--- config.mk ---
export PLATFORM = ihp-sg13g2
export DESIGN_NAME = d_mem_arbiter
export DESIGN_NICKNAME = d
export VERILOG_FILES = /design/src/rtl/nand_cpu_pkg.sv /design/src/rtl/rr_arbiter_2.sv /design/src/rtl/d_mem_arbiter.sv
export SDC_FILE = /design/constraint.sdc
export NUM_CORES = 1
export LEC_CHECK = 0
export ABC_AREA = 1
export BUFFER_PORTS_ARGS = -buffer_cell sg13g2_buf_4
export CORE_MARGIN = 35
export CORE_UTILIZATION = 52
export DETAILED_ROUTE_END_ITERATION = 10
export HOLD_SLACK_MARGIN = 0.08
export PLACE_DENSITY = 0.95
export SLEW_MARGIN = 20
export SYNTH_ARGS = -nofsm -noshare
export SYNTH_HDL_FRONTEND = slang
export SYNTH_SLANG_ARGS = --single-unit
--- constraint.sdc ---
create_clock -name clk -period 2 [get_ports clk]
set_input_delay 0.4 -clock clk [delete_from_list [all_inputs] [get_ports clk]]
set_output_delay 0.4 -clock clk [all_outputs]
set_load 0.02 [all_outputs]
--- src/rtl/nand_cpu_pkg.sv ---
// ---------------------------------------------------------------------------
// nand_cpu_pkg
// Shared types for the data-memory path.
//   MEM_OP      : memory operation encoding used by requesters and d_cache
//   ARB_STATE   : d_mem_arbiter transaction state
//   NUM_MEM_REQ : number of requesters sharing the data-memory port
// ---------------------------------------------------------------------------
package nand_cpu_pkg;

    localparam int NUM_MEM_REQ = 2;

    typedef enum logic [1:0] {
        MEM_NONE  = 2'd0,
        MEM_LOAD  = 2'd1,
        MEM_STORE = 2'd2
    } MEM_OP;

    typedef enum logic [1:0] {
        ARB_IDLE  = 2'd0,
        ARB_ISSUE = 2'd1,
        ARB_WAIT  = 2'd2,
        ARB_ERR   = 2'd3
    } ARB_STATE;

endpackage

--- src/rtl/rr_arbiter_2.sv ---
// ---------------------------------------------------------------------------
// rr_arbiter_2
// Two-way round-robin pick. The grant is combinational from req_valid and the
// registered last winner; the last winner only moves when the grant is
// actually accepted.
// Ports:
//   clk, rst   : clock, synchronous active-high reset (last winner -> 1)
//   req_valid  : per-requester request valid
//   accept     : the current grant is taken this cycle
//   grant      : one-hot winner, or zero when nobody requests
// ---------------------------------------------------------------------------
module rr_arbiter_2
    import nand_cpu_pkg::*;
(
    input  logic                   clk,
    input  logic                   rst,
    input  logic [NUM_MEM_REQ-1:0] req_valid,
    input  logic                   accept,
    output logic [NUM_MEM_REQ-1:0] grant
);

    logic last_grant_q;
    logic last_grant_d;

    // Winner selection: a sole requester always wins, a tie goes to the one
    // that did not win last time.
    always_comb begin
        grant        = 2'b00;
        last_grant_d = last_grant_q;
        case (req_valid)
            2'b01:   grant = 2'b01;
            2'b10:   grant = 2'b10;
            2'b11:   grant = last_grant_q ? 2'b01 : 2'b10;
            default: grant = 2'b00;
        endcase
        if (accept) begin
            last_grant_d = grant[1];
        end else begin
            last_grant_d = last_grant_q;
        end
    end

    // Last-winner register.
    always_ff @(posedge clk) begin
        if (rst) begin
            last_grant_q <= 1'b1;
        end else begin
            last_grant_q <= last_grant_d;
        end
    end

endmodule

--- src/rtl/d_mem_arbiter.sv ---
// ---------------------------------------------------------------------------
// d_mem_arbiter
// Shares the single d_cache port between the pipeline MEM stage (req 0) and
// the loader/debug port (req 1). Round-robin grant, one transaction in
// flight, response routed back to the owner, timeout reported as an error.
// Ports:
//   clk, rst        : clock, synchronous active-high reset
//   req_valid/ready : per-requester handshake (ready is one-hot or zero)
//   req_addr/op/wdata : per-requester request fields, sampled on accept
//   resp_valid      : per-requester single-cycle response pulse
//   resp_data/err   : shared response payload, valid with resp_valid
//   mem_*           : request to d_cache (mem_valid is a one-cycle pulse)
//   mem_resp_*      : d_cache response
//   busy            : a transaction is in progress
// ---------------------------------------------------------------------------
module d_mem_arbiter
    import nand_cpu_pkg::*;
#(
    parameter int ADDR_W  = 16,
    parameter int DATA_W  = 16,
    parameter int TIMEOUT = 255
) (
    input  logic                               clk,
    input  logic                               rst,
    input  logic [NUM_MEM_REQ-1:0]             req_valid,
    output logic [NUM_MEM_REQ-1:0]             req_ready,
    input  logic [NUM_MEM_REQ-1:0][ADDR_W-1:0] req_addr,
    input  MEM_OP [NUM_MEM_REQ-1:0]            req_op,
    input  logic [NUM_MEM_REQ-1:0][DATA_W-1:0] req_wdata,
    output logic [NUM_MEM_REQ-1:0]             resp_valid,
    output logic [DATA_W-1:0]                  resp_data,
    output logic                               resp_err,
    output logic                               mem_valid,
    output logic [ADDR_W-1:0]                  mem_addr,
    output MEM_OP                              mem_op,
    output logic [DATA_W-1:0]                  mem_wdata,
    input  logic                               mem_resp_valid,
    input  logic [DATA_W-1:0]                  mem_resp_data,
    output logic                               busy
);

    // A zero TIMEOUT still needs a one-bit timer to keep the logic legal.
    localparam int             TW        = (TIMEOUT > 0) ? $clog2(TIMEOUT + 1) : 1;
    localparam logic [TW-1:0]  TIMEOUT_V = TW'(TIMEOUT);
    localparam logic [TW-1:0]  TIMER_MAX = {TW{1'b1}};
    localparam bit             TO_EN     = (TIMEOUT != 0);

    ARB_STATE          state_q, state_d;
    logic              owner_q, owner_d;
    logic [ADDR_W-1:0] addr_q,  addr_d;
    MEM_OP             op_q,    op_d;
    logic [DATA_W-1:0] wdata_q, wdata_d;
    logic [TW-1:0]     timer_q, timer_d;

    logic [NUM_MEM_REQ-1:0] grant_s;
    logic                   win_idx_s;
    logic                   accept_s;

    // Accept only from IDLE and never while reset is asserted.
    assign accept_s  = (state_q == ARB_IDLE) && (|req_valid) && !rst;
    assign win_idx_s = grant_s[1];

    rr_arbiter_2 u_rr (
        .clk       (clk),
        .rst       (rst),
        .req_valid (req_valid),
        .accept    (accept_s),
        .grant     (grant_s)
    );

    // Next-state, held-request and output decode.
    always_comb begin
        state_d    = state_q;
        owner_d    = owner_q;
        addr_d     = addr_q;
        op_d       = op_q;
        wdata_d    = wdata_q;
        timer_d    = timer_q;
        req_ready  = 2'b00;
        resp_valid = 2'b00;
        resp_data  = {DATA_W{1'b0}};
        resp_err   = 1'b0;
        mem_valid  = 1'b0;
        mem_addr   = {ADDR_W{1'b0}};
        mem_op     = MEM_NONE;
        mem_wdata  = {DATA_W{1'b0}};

        if (!rst) begin
            case (state_q)
                ARB_IDLE: begin
                    // Stray mem_resp_valid here is deliberately ignored.
                    if (accept_s) begin
                        req_ready = grant_s;
                        owner_d   = win_idx_s;
                        addr_d    = req_addr[win_idx_s];
                        op_d      = req_op[win_idx_s];
                        wdata_d   = req_wdata[win_idx_s];
                        timer_d   = {TW{1'b0}};
                        // A no-op request never reaches memory; it is
                        // answered with an error on the next cycle.
                        if (req_op[win_idx_s] == MEM_NONE) begin
                            state_d = ARB_ERR;
                        end else begin
                            state_d = ARB_ISSUE;
                        end
                    end else begin
                        state_d = ARB_IDLE;
                    end
                end

                ARB_ISSUE: begin
                    mem_valid = 1'b1;
                    mem_addr  = addr_q;
                    mem_op    = op_q;
                    mem_wdata = wdata_q;
                    if (mem_resp_valid) begin
                        resp_valid[owner_q] = 1'b1;
                        resp_data = (op_q == MEM_LOAD) ? mem_resp_data : {DATA_W{1'b0}};
                        state_d   = ARB_IDLE;
                    end else begin
                        timer_d = TW'(1);
                        state_d = ARB_WAIT;
                    end
                end

                ARB_WAIT: begin
                    // A response arriving on the timeout cycle still counts
                    // as a good completion.
                    if (mem_resp_valid) begin
                        resp_valid[owner_q] = 1'b1;
                        resp_data = (op_q == MEM_LOAD) ? mem_resp_data : {DATA_W{1'b0}};
                        state_d   = ARB_IDLE;
                    end else if (TO_EN && (timer_q == TIMEOUT_V)) begin
                        resp_valid[owner_q] = 1'b1;
                        resp_err  = 1'b1;
                        state_d   = ARB_IDLE;
                    end else begin
                        // Saturating count so the timer can never wrap.
                        if (timer_q != TIMER_MAX) begin
                            timer_d = timer_q + TW'(1);
                        end else begin
                            timer_d = timer_q;
                        end
                        state_d = ARB_WAIT;
                    end
                end

                ARB_ERR: begin
                    resp_valid[owner_q] = 1'b1;
                    resp_err  = 1'b1;
                    state_d   = ARB_IDLE;
                end

                default: begin
                    state_d = ARB_IDLE;
                end
            endcase
        end else begin
            state_d = ARB_IDLE;
        end
    end

    // State, held request and timer registers.
    always_ff @(posedge clk) begin
        if (rst) begin
            state_q <= ARB_IDLE;
            owner_q <= 1'b0;
            addr_q  <= {ADDR_W{1'b0}};
            op_q    <= MEM_NONE;
            wdata_q <= {DATA_W{1'b0}};
            timer_q <= {TW{1'b0}};
        end else begin
            state_q <= state_d;
            owner_q <= owner_d;
            addr_q  <= addr_d;
            op_q    <= op_d;
            wdata_q <= wdata_d;
            timer_q <= timer_d;
        end
    end

    assign busy = (state_q != ARB_IDLE);

endmodule
# Word level (Yosys, flattened, before mapping)
# Index checks and enable logic that the tools add are counted.
dict set report classes {
  add_sub_neg 1
  multipliers 0
  n_div 0
  magnitude_cmp 3
  n_eq_ne 14
  n_shift 0
  n_mux 46
  bitwise_logic 0
  n_reduce_logical 12
}
# cell n
set ops {}
lappend ops {{$mux W16} 12}
lappend ops {{$mux W8} 5}
lappend ops {{$mux W2} 17}
lappend ops {{$pmux W8 S3} 1}
lappend ops {{$pmux W2 S3} 2}
lappend ops {{$ne A2 B2 Y1 const B} 5}
lappend ops {{$add A8 B1 Y8 const B} 1}
lappend ops {{$eq A2 B2 Y1 const B} 4}
lappend ops {{$eq A8 B8 Y1 const B} 1}
lappend ops {{$ne A8 B8 Y1 const B} 1}
lappend ops {{$pmux W2 S4} 1}
lappend ops {{$eq A2 B1 Y1 const B} 3}
lappend ops {{$mux W1} 6}
lappend ops {{$reduce_and A6 Y1} 1}
lappend ops {{$logic_not A2 Y1} 2}
lappend ops {{$lt A1 B2 Y1 const B} 2}
lappend ops {{$reduce_or A2 Y1} 2}
lappend ops {{$logic_and A1 B1 Y1} 3}
lappend ops {{$reduce_bool A3 Y1} 1}
lappend ops {{$pmux W1 S2} 1}
lappend ops {{$reduce_and A2 Y1} 1}
lappend ops {{$reduce_bool A2 Y1} 1}
lappend ops {{$demux W1 S1} 1}
lappend ops {{$ge A1 B1 Y1 const B} 1}
lappend ops {{$logic_not A1 Y1} 1}
dict set report totals {
  reg_bits 46
  latch_bits 0
  ramBits 0
  mem_bits_ro 0
  input_bits 89
  output_inout_bits 57
  wordCells 83
  n_memories 0
}

# Depth between registers and ports, before layout
# Gate-level depths: netlist (run 1).
dict set report logic_depth {
  ltp_word 8
  mapped_depth 10
  ltp_nobuf 10
}

# Cells and area by module
# A second synthesis (run 1) with hierarchy kept.
dict set report unflattened {
  cells_unflattened 411
  area_unflattened_um2 5256.3
}
# mod instances cells_per_inst area_each_um2 seq_area_each_um2
set modules_own_cells {}
lappend modules_own_cells {d_mem_arbiter 1 401 5123.9 2204.5}
lappend modules_own_cells {rr_arbiter_2 1 10 132.5 49.0}

# Worst setup path after synthesis (run 1)
# No wires, ideal clock.
dict set report synth_path {
  path_kind {input port to output port}
  start {input rst}
  end {output resp_data[10]}
  arrival_time_ns 1.044
  t_required_ns 1.600
  path_slack_ns 0.556
  cell_stages 4
  n_path_buf 1
  path_cell_list {nor2_1 > nand2b_1 > buf_1 > nor3_1}
}
dict set report synth_between {
  elab_chain_cells 1
}
# item line_no
set synth_rtl {}
lappend synth_rtl {{start, declared} d_mem_arbiter.sv:24} ;# input logic rst,
lappend synth_rtl {{$mux W16} d_mem_arbiter.sv:88} ;# if (!rst) begin
lappend synth_rtl {{end, declared} d_mem_arbiter.sv:31} ;# output logic [DATA_W-1:0] resp_data,
# No other way between the ends.

# Final worst setup path (run 1)
dict set report layout_path {
  start {register timer_q[0]}
  end {output resp_valid[1]}
}
dict set report layout_between {
  elab_chain_cells 5
}
# item line_no
set layout_rtl {}
lappend layout_rtl {{start, declared} d_mem_arbiter.sv:53} ;# logic [TW-1:0] timer_q, timer_d;
lappend layout_rtl {{start signal, assigned} d_mem_arbiter.sv:171} ;# timer_q <= {TW{1'b0}};
lappend layout_rtl {{start signal, assigned} d_mem_arbiter.sv:178} ;# timer_q <= timer_d;
lappend layout_rtl {{$eq A8 B8 Y1} d_mem_arbiter.sv:133} ;# end else if (TO_EN && (timer_q == TIMEOUT_V)) begin
lappend layout_rtl {{$mux W2} d_mem_arbiter.sv:133}
lappend layout_rtl {{$mux W2} d_mem_arbiter.sv:129} ;# if (mem_resp_valid) begin
lappend layout_rtl {{$pmux W2 S3} d_mem_arbiter.sv:89} ;# case (state_q)
lappend layout_rtl {{$mux W2} d_mem_arbiter.sv:88}
lappend layout_rtl {{end, declared} d_mem_arbiter.sv:30} ;# output logic [NUM_MEM_REQ-1:0] resp_valid,
# No other way between the ends.

==> metrics, run 1 <==
Critical R2R Launch state_q[1]; routed wl Metal4 483 µm; Post-CTS Resized 0; Cell Area, Synth 4930 µm²; sequential-to-total area share from yosys stat 45.72%; diode count 0; number of well-tap cells placed 0; sort of element at the start of the critical path flop; timing startpoint of the critical path timer_q[0]; number of clock buffers inserted by TritonCTS 9; pins over their fanout limit 0; arrival time at the worst endpoint between 1 and 1.5 ns; max frequency between 500 and 600 MHz; Worst-Margin Slew 0.2394 ns; Slew Limit Headroom between 90% and 100%; min Tclk post-route around 1.8 ns; std cell rows 25; Hold Path Class reg -> reg; hold violation count in the final report 0; CP endpoint resp_valid[1]; count of input and output buffers 145; First-pass DRT Iterations 4; outcome finished clean; busiest layer in global routing Metal2; clock input transition at the sequential cells of the worst setup and hold paths 0.05 ns; share of post-route cells with drive strength above 1 28.06%; fin util 82.67%; number of buffers inserted for hold repair after clock tree synthesis 0; height of the die about 170 µm; overall via count from detail_route ~3,100; starting utilization of the core area a little over half; antenna-violating nets left 0; Pleak 167.3 nW; width of the die 167.4 µm; Iter 0 DRT Violations between 150 and 200; Mapped Avg Cell Area 13.36 µm²; sink count of the clock tree 46; WL Metal3 6.585 mm; power density normalized to cell area ~300 nW/µm²; Crit. End Element output port; Tcrit/Tclk final 92.04%; WS Path Type reg -> out; die area 28,010 µm²; worst r2r dst addr_q[3]; placeable core area between 9000 and 10,000 µm²; Hold Path Depth 2; final-report setup violation count 0; sum of negative setup slack 0 ns; Remaining DRCs 0; source-to-sink clock delay at the later pin of the worst-skew pair 0.23 ns; number of unique standard cell types used by synthesis 22; Area growth, synth to finish 53.66%; data required time of the critical path 1.60 ns; GRT Residual Overflow 0; Mapped Cells around 370; RSZ-0062 raised after global routing no; global-route wire length before repair 24.10 mm; setup slack of the worst register-to-register path 0.50 ns; largest net degree at the start of global routing 9; Metal4 track demand over resource 0.06229%; gpl congestion 0.5812; Seq cells post-synth 46; Post-CTS Repair Setup Buffers 0; clock tree from TritonCTS done; routed wirelength normalized by instance count approximately 29 µm; Max Clock Skew between 0.006 and 0.007 ns; Yosys warning total 1; vias in the first global route roughly 3,100; root buffer selected by CTS buf_4; routed length on Metal2 9.529 mm; largest fanout of any net on the critical path 4; final design instance area without fill 7575 µm²; area of placed instances 7434 µm²; HPWL after DPL 14.62 mm; antenna violations before repair 0; total wire length 16.60 mm; H-tree Lvls 3; final-stage net count 670; GR Layer Usage Metal3 11.16%; post-DR vias/cell 5.329; Max-Cap Viols 0; grt Metal2 use 21.44%; Peak VDD IR ~2 mV; Global Route Usage Sum ~7.9%; final slew viol count 0; Worst Reg2Reg Path Length in Cells 8; IO Pins 146; clock tree buffer depth 2
## final cells by class
type / instances / area [µm²]
clock buffer: 9 / 130.6
timing repair buffer: 179 / 2361
tie: 46 / 333.8
sequential: 46 / 2253
multi-input combinational: 225 / 2077
inverter: 74 / 408.2
fill: 360 / 1588
clock inverter: 2 / 10.89
## power breakdown
part | internal, W | switching (W)
clock | 0.000169 | 0.000199
combinational | 0.000228 | 0.000219
sequential | 0.00138 | 0.0000412
total | 0.00178 | 0.000460
## cells by family after synthesis
kind of cell	Yosys count	share of synthesized area, %
and+or+nand+nor	144	25.33
buffers and inverters	97	12.00
AOI/OAI and AO/OA	81	16.81
DFF	46	45.72
other	1	0.1472
## cell usage after synthesis
cell type	instances	area share, %
inv_1	73	8.1
dfrbpq_1	46	46
nor2b_1	35	6.4
nand3_1	32	5.9
o21ai_1	32	5.9
nand2_1	31	4.6
nor3_1	25	4.6
a22oi_1	23	5.1
buf_1	17	2.5
a21oi_1	16	2.9
nor2_1	11	1.6
a221oi_1	9	2.7
buf_2	5	0.92
nand2_2	4	0.88
nand2b_1	3	0.55
a21o_1	1	0.26
buf_4	1	0.29
inv_4	1	0.22
nand4_1	1	0.22
nor2_2	1	0.22
nor3_2	1	0.33
tiehi	1	0.15
## critical path, stage by stage, from the launching register on
cell      delay [ns]
dfrbpq_1        0.22
nand3_1         0.18
nor3_2          0.16
nand4_1         0.18
nand2_1         0.08
nand3_1         0.15
a21oi_1         0.12
buf_4           0.13
## registers in the layout, indices dropped and copies added (netlist names)
signal	flops
owner_q	1
wdata_q	16
u_rr.last_grant_q	1
timer_q	8
state_q	2
op_q	2
addr_q	16
## worst min path at each step
stage | start | end | slack [ns]
2_1_floorplan | addr_q[0] | addr_q[0] | 0.28
3_5_place_dp | wdata_q[6] | wdata_q[6] | 0.29
3_3_place_gp | addr_q[5] | addr_q[5] | 0.29
4_1_cts | wdata_q[6] | wdata_q[6] | 0.31
5_1_grt | rst | state_q[1] | 0.30
6_report | wdata_q[6] | wdata_q[6] | 0.31
## layer usage
layer   vias to the layer above  share of wire [%]
Metal1                     1624                  -
Metal2                     1382                 57
Metal3                       88                 40
Metal4                        2                2.9
Metal5                        -              0.036
## stage by stage
stage	hold WS (ns)	instances	setup slack [ns]	power, W
2_1_floorplan	0.2792	414	0.5560	0.001664
3_3_place_gp	0.2904	570	0.4540	0.001858
3_5_place_dp	0.2938	570	0.4131	0.001880
4_1_cts	0.3089	581	0.1679	0.002243
5_1_grt	0.3031	581	0.03911	0.002322
6_report	0.3069	581	0.1592	0.002239
## cells in the final DEF, fill, tap and decap left out, drive strengths merged
cell      n
a21o      1
a21oi    16
a221oi    9
a22oi    23
buf     188
dfrbpq   46
inv      76
nand2    35
nand2b    3
nand3    32
nand4     1
nor2     12
nor2b    35
nor3     26
o21ai    32
tiehi    46
(Power assumes the default switching activity.)
==> run 2: changes to the inputs <==
--- a/config.mk
+++ b/config.mk
@@ -8,10 +8,10 @@
 export ABC_AREA = 1
 export BUFFER_PORTS_ARGS = -buffer_cell sg13g2_buf_4
 export CORE_MARGIN = 35
-export CORE_UTILIZATION = 52
+export CORE_UTILIZATION = 48
 export DETAILED_ROUTE_END_ITERATION = 10
 export HOLD_SLACK_MARGIN = 0.08
-export PLACE_DENSITY = 0.95
+export PLACE_DENSITY = 0.92
 export SLEW_MARGIN = 20
 export SYNTH_ARGS = -nofsm -noshare
 export SYNTH_HDL_FRONTEND = slang
==> constraint.sdc (replaced) <==
create_clock -name clk -period 2.1 [get_ports clk]
set_input_delay 0.42 -clock clk [delete_from_list [all_inputs] [get_ports clk]]
set_output_delay 0.42 -clock clk [all_outputs]
set_load 0.02 [all_outputs]
==> run 2 against run 1 <==
  * Register-to-register slack improved by 0.09 ns
  * Die area rose by 4.8%
  * Clock skew fell by 0.0027 ns
  * Wire length fell by 0.98%
  * Global-route usage fell by 0.44 points
==> metrics, run 2 (same netlist as run 1, synthesis figures left out) <==
share of post-route cells with drive strength above 1 27.84% (-0.22 points); vias in the first global route 3,140 (+0.64%); Post-CTS Resized 0 (unchanged); First-pass DRT Iterations 4 (unchanged); starting utilization of the core area 49.53% (-4.3 points); height of the die 171.3 µm (+2.4%); post-DR vias/cell 5.326 (about the same); largest fanout of any net on the critical path 4 (unchanged); Global Route Usage Sum 7.455% (-0.44 points); post-route total power 0.002126 W (-5.0%); routed wirelength normalized by instance count 28.25 µm (-1.1%); IO Pins 146 (unchanged); largest registers addr_q x16, wdata_q x16, timer_q x8; min Tclk post-route 1.929 ns; sum of negative setup slack 0 ns (unchanged); clock tree from TritonCTS done; Crit. End Element output port; max frequency 518.5 MHz; H-tree Lvls 3 (unchanged); count of input and output buffers 145 (unchanged); GRT Residual Overflow 0 (unchanged); most frequent standard cell in the layout excluding fill and tap cells buf_4; pins over their fanout limit 0 (unchanged); Area growth, synth to finish 53.66% (unchanged); sort of element at the start of the critical path flop; Pleak 214.7 nW (+28%); number of clock buffers inserted by TritonCTS 9 (unchanged); source-to-sink clock delay at the later pin of the worst-skew pair 0.23 ns (about the same); WS Path Type reg -> out; diode count 0 (unchanged); clock input transition at the sequential cells of the worst setup and hold paths 0.04 ns (about the same); outcome finished clean; area of placed instances 7434 µm² (unchanged); power density normalized to cell area 280.6 nW/µm² (-5.0%); Worst-Margin Slew 0.2745 ns (+0.03509 ns); data required time of the critical path 1.68 ns (+0.08 ns); largest net degree at the start of global routing 9 (unchanged); Max Clock Skew 0.003950 ns (-0.002678 ns); final design instance area without fill 7575 µm² (unchanged); global-route wire length before repair 23.68 mm (-1.7%); number of well-tap cells placed 0 (unchanged); final-report setup violation count 0 (unchanged); width of the die 171.3 µm (+2.4%); Tcrit/Tclk final 91.85%; root buffer selected by CTS buf_4; WL Metal3 8.209 mm (+25%); Max-Cap Viols 0 (unchanged); number of buffers inserted for hold repair after clock tree synthesis 0 (unchanged); Hold Path Class reg -> reg; Remaining DRCs 0 (unchanged); gpl congestion 0.6348 (+9.2%); Iter 0 DRT Violations 217 (+15%); Fill cells 429 (+19%); RSZ-0062 raised after global routing no; routed wl Metal4 387 µm (-20%); std cell rows 26 (+4.0%); final slew viol count 0 (unchanged); routed length on Metal2 7.845 mm (-18%); sink count of the clock tree 46 (unchanged); total wire length 16.44 mm (-0.98%); Post-CTS Repair Setup Buffers 0 (unchanged); overall via count from detail_route 3,100 (+0.13%); final-stage net count 671 (+0.15%); die area 29,360 µm² (+4.8%); arrival time at the worst endpoint 1.51 ns (+0.07 ns); antenna-violating nets left 0 (unchanged); most frequent cells in the layout buf_4 (154), inv_1 (75), dfrbpq_1 (46), tiehi (46), nor2b_1 (35); hold violation count in the final report 0 (unchanged); antenna violations before repair 0 (unchanged); placeable core area 9954 µm² (+8.6%); Peak VDD IR 2.449 mV (+20%); Slew Limit Headroom 89.05% (-1.4 points); HPWL after DPL 14.39 mm (-1.6%); clock tree buffer depth 2 (unchanged)
[run 2: report_power, final]
part | internal, W | switching [W]
clock | 0.000160 | 0.000183
sequential | 0.00132 | 0.0000390
combinational | 0.000216 | 0.000210
total | 0.00169 | 0.000432
[run 2: layout make-up]
cell class	count	area, µm²	share of cell area (%)
repair buffers	180	2361	31.16
clock inverters	2	10.89	0.1437
clock buffers	9	130.6	1.725
inverters	74	408.2	5.389
multi-input cells	225	2077	27.43
tie cells	46	333.8	4.407
flip-flops and latches	46	2253	29.75
[run 2: worst paths after layout]
kind | depth (start not counted) | start | to | slack, ns
worst max register to register | 9 | state_q[1] | addr_q[5] | 0.59
worst max-delay path | 7 | timer_q[1] | resp_valid[0] | 0.17
worst min register to register | 2 | addr_q[6] | addr_q[6] | 0.31
worst min-delay path | 2 | addr_q[6] | addr_q[6] | 0.31
[run 2: per-layer routing]
layer / share of wire, % / GRT usage, % / up-vias
Metal5: 0 / 0 / -
Metal4: 2.4 / 0 / 0
Metal3: 50 / 13.06 / 73
Metal2: 48 / 17.16 / 1406
Metal1: - / - / 1621
[run 2: per-stage QoR]
step,hold WS [ns],cells,worst slack [ns],util (%)
2_1_floorplan,0.2792,414,0.6160,-
3_3_place_gp,0.2925,571,0.4688,74.68
3_5_place_dp,0.2941,571,0.4331,74.68
4_1_cts,0.3073,582,0.1626,76.10
5_1_grt,0.3222,582,0.004715,76.10
6_report,0.3058,582,0.1712,76.10
[run 2: critical path, stage by stage (launching register included)]
cell	delay, ns
dfrbpq_1	0.22
nand3_1	0.21
nor3_2	0.18
nand4_1	0.21
nand2_1	0.09
nand3_1	0.13
a21oi_1	0.12
buf_4	0.13
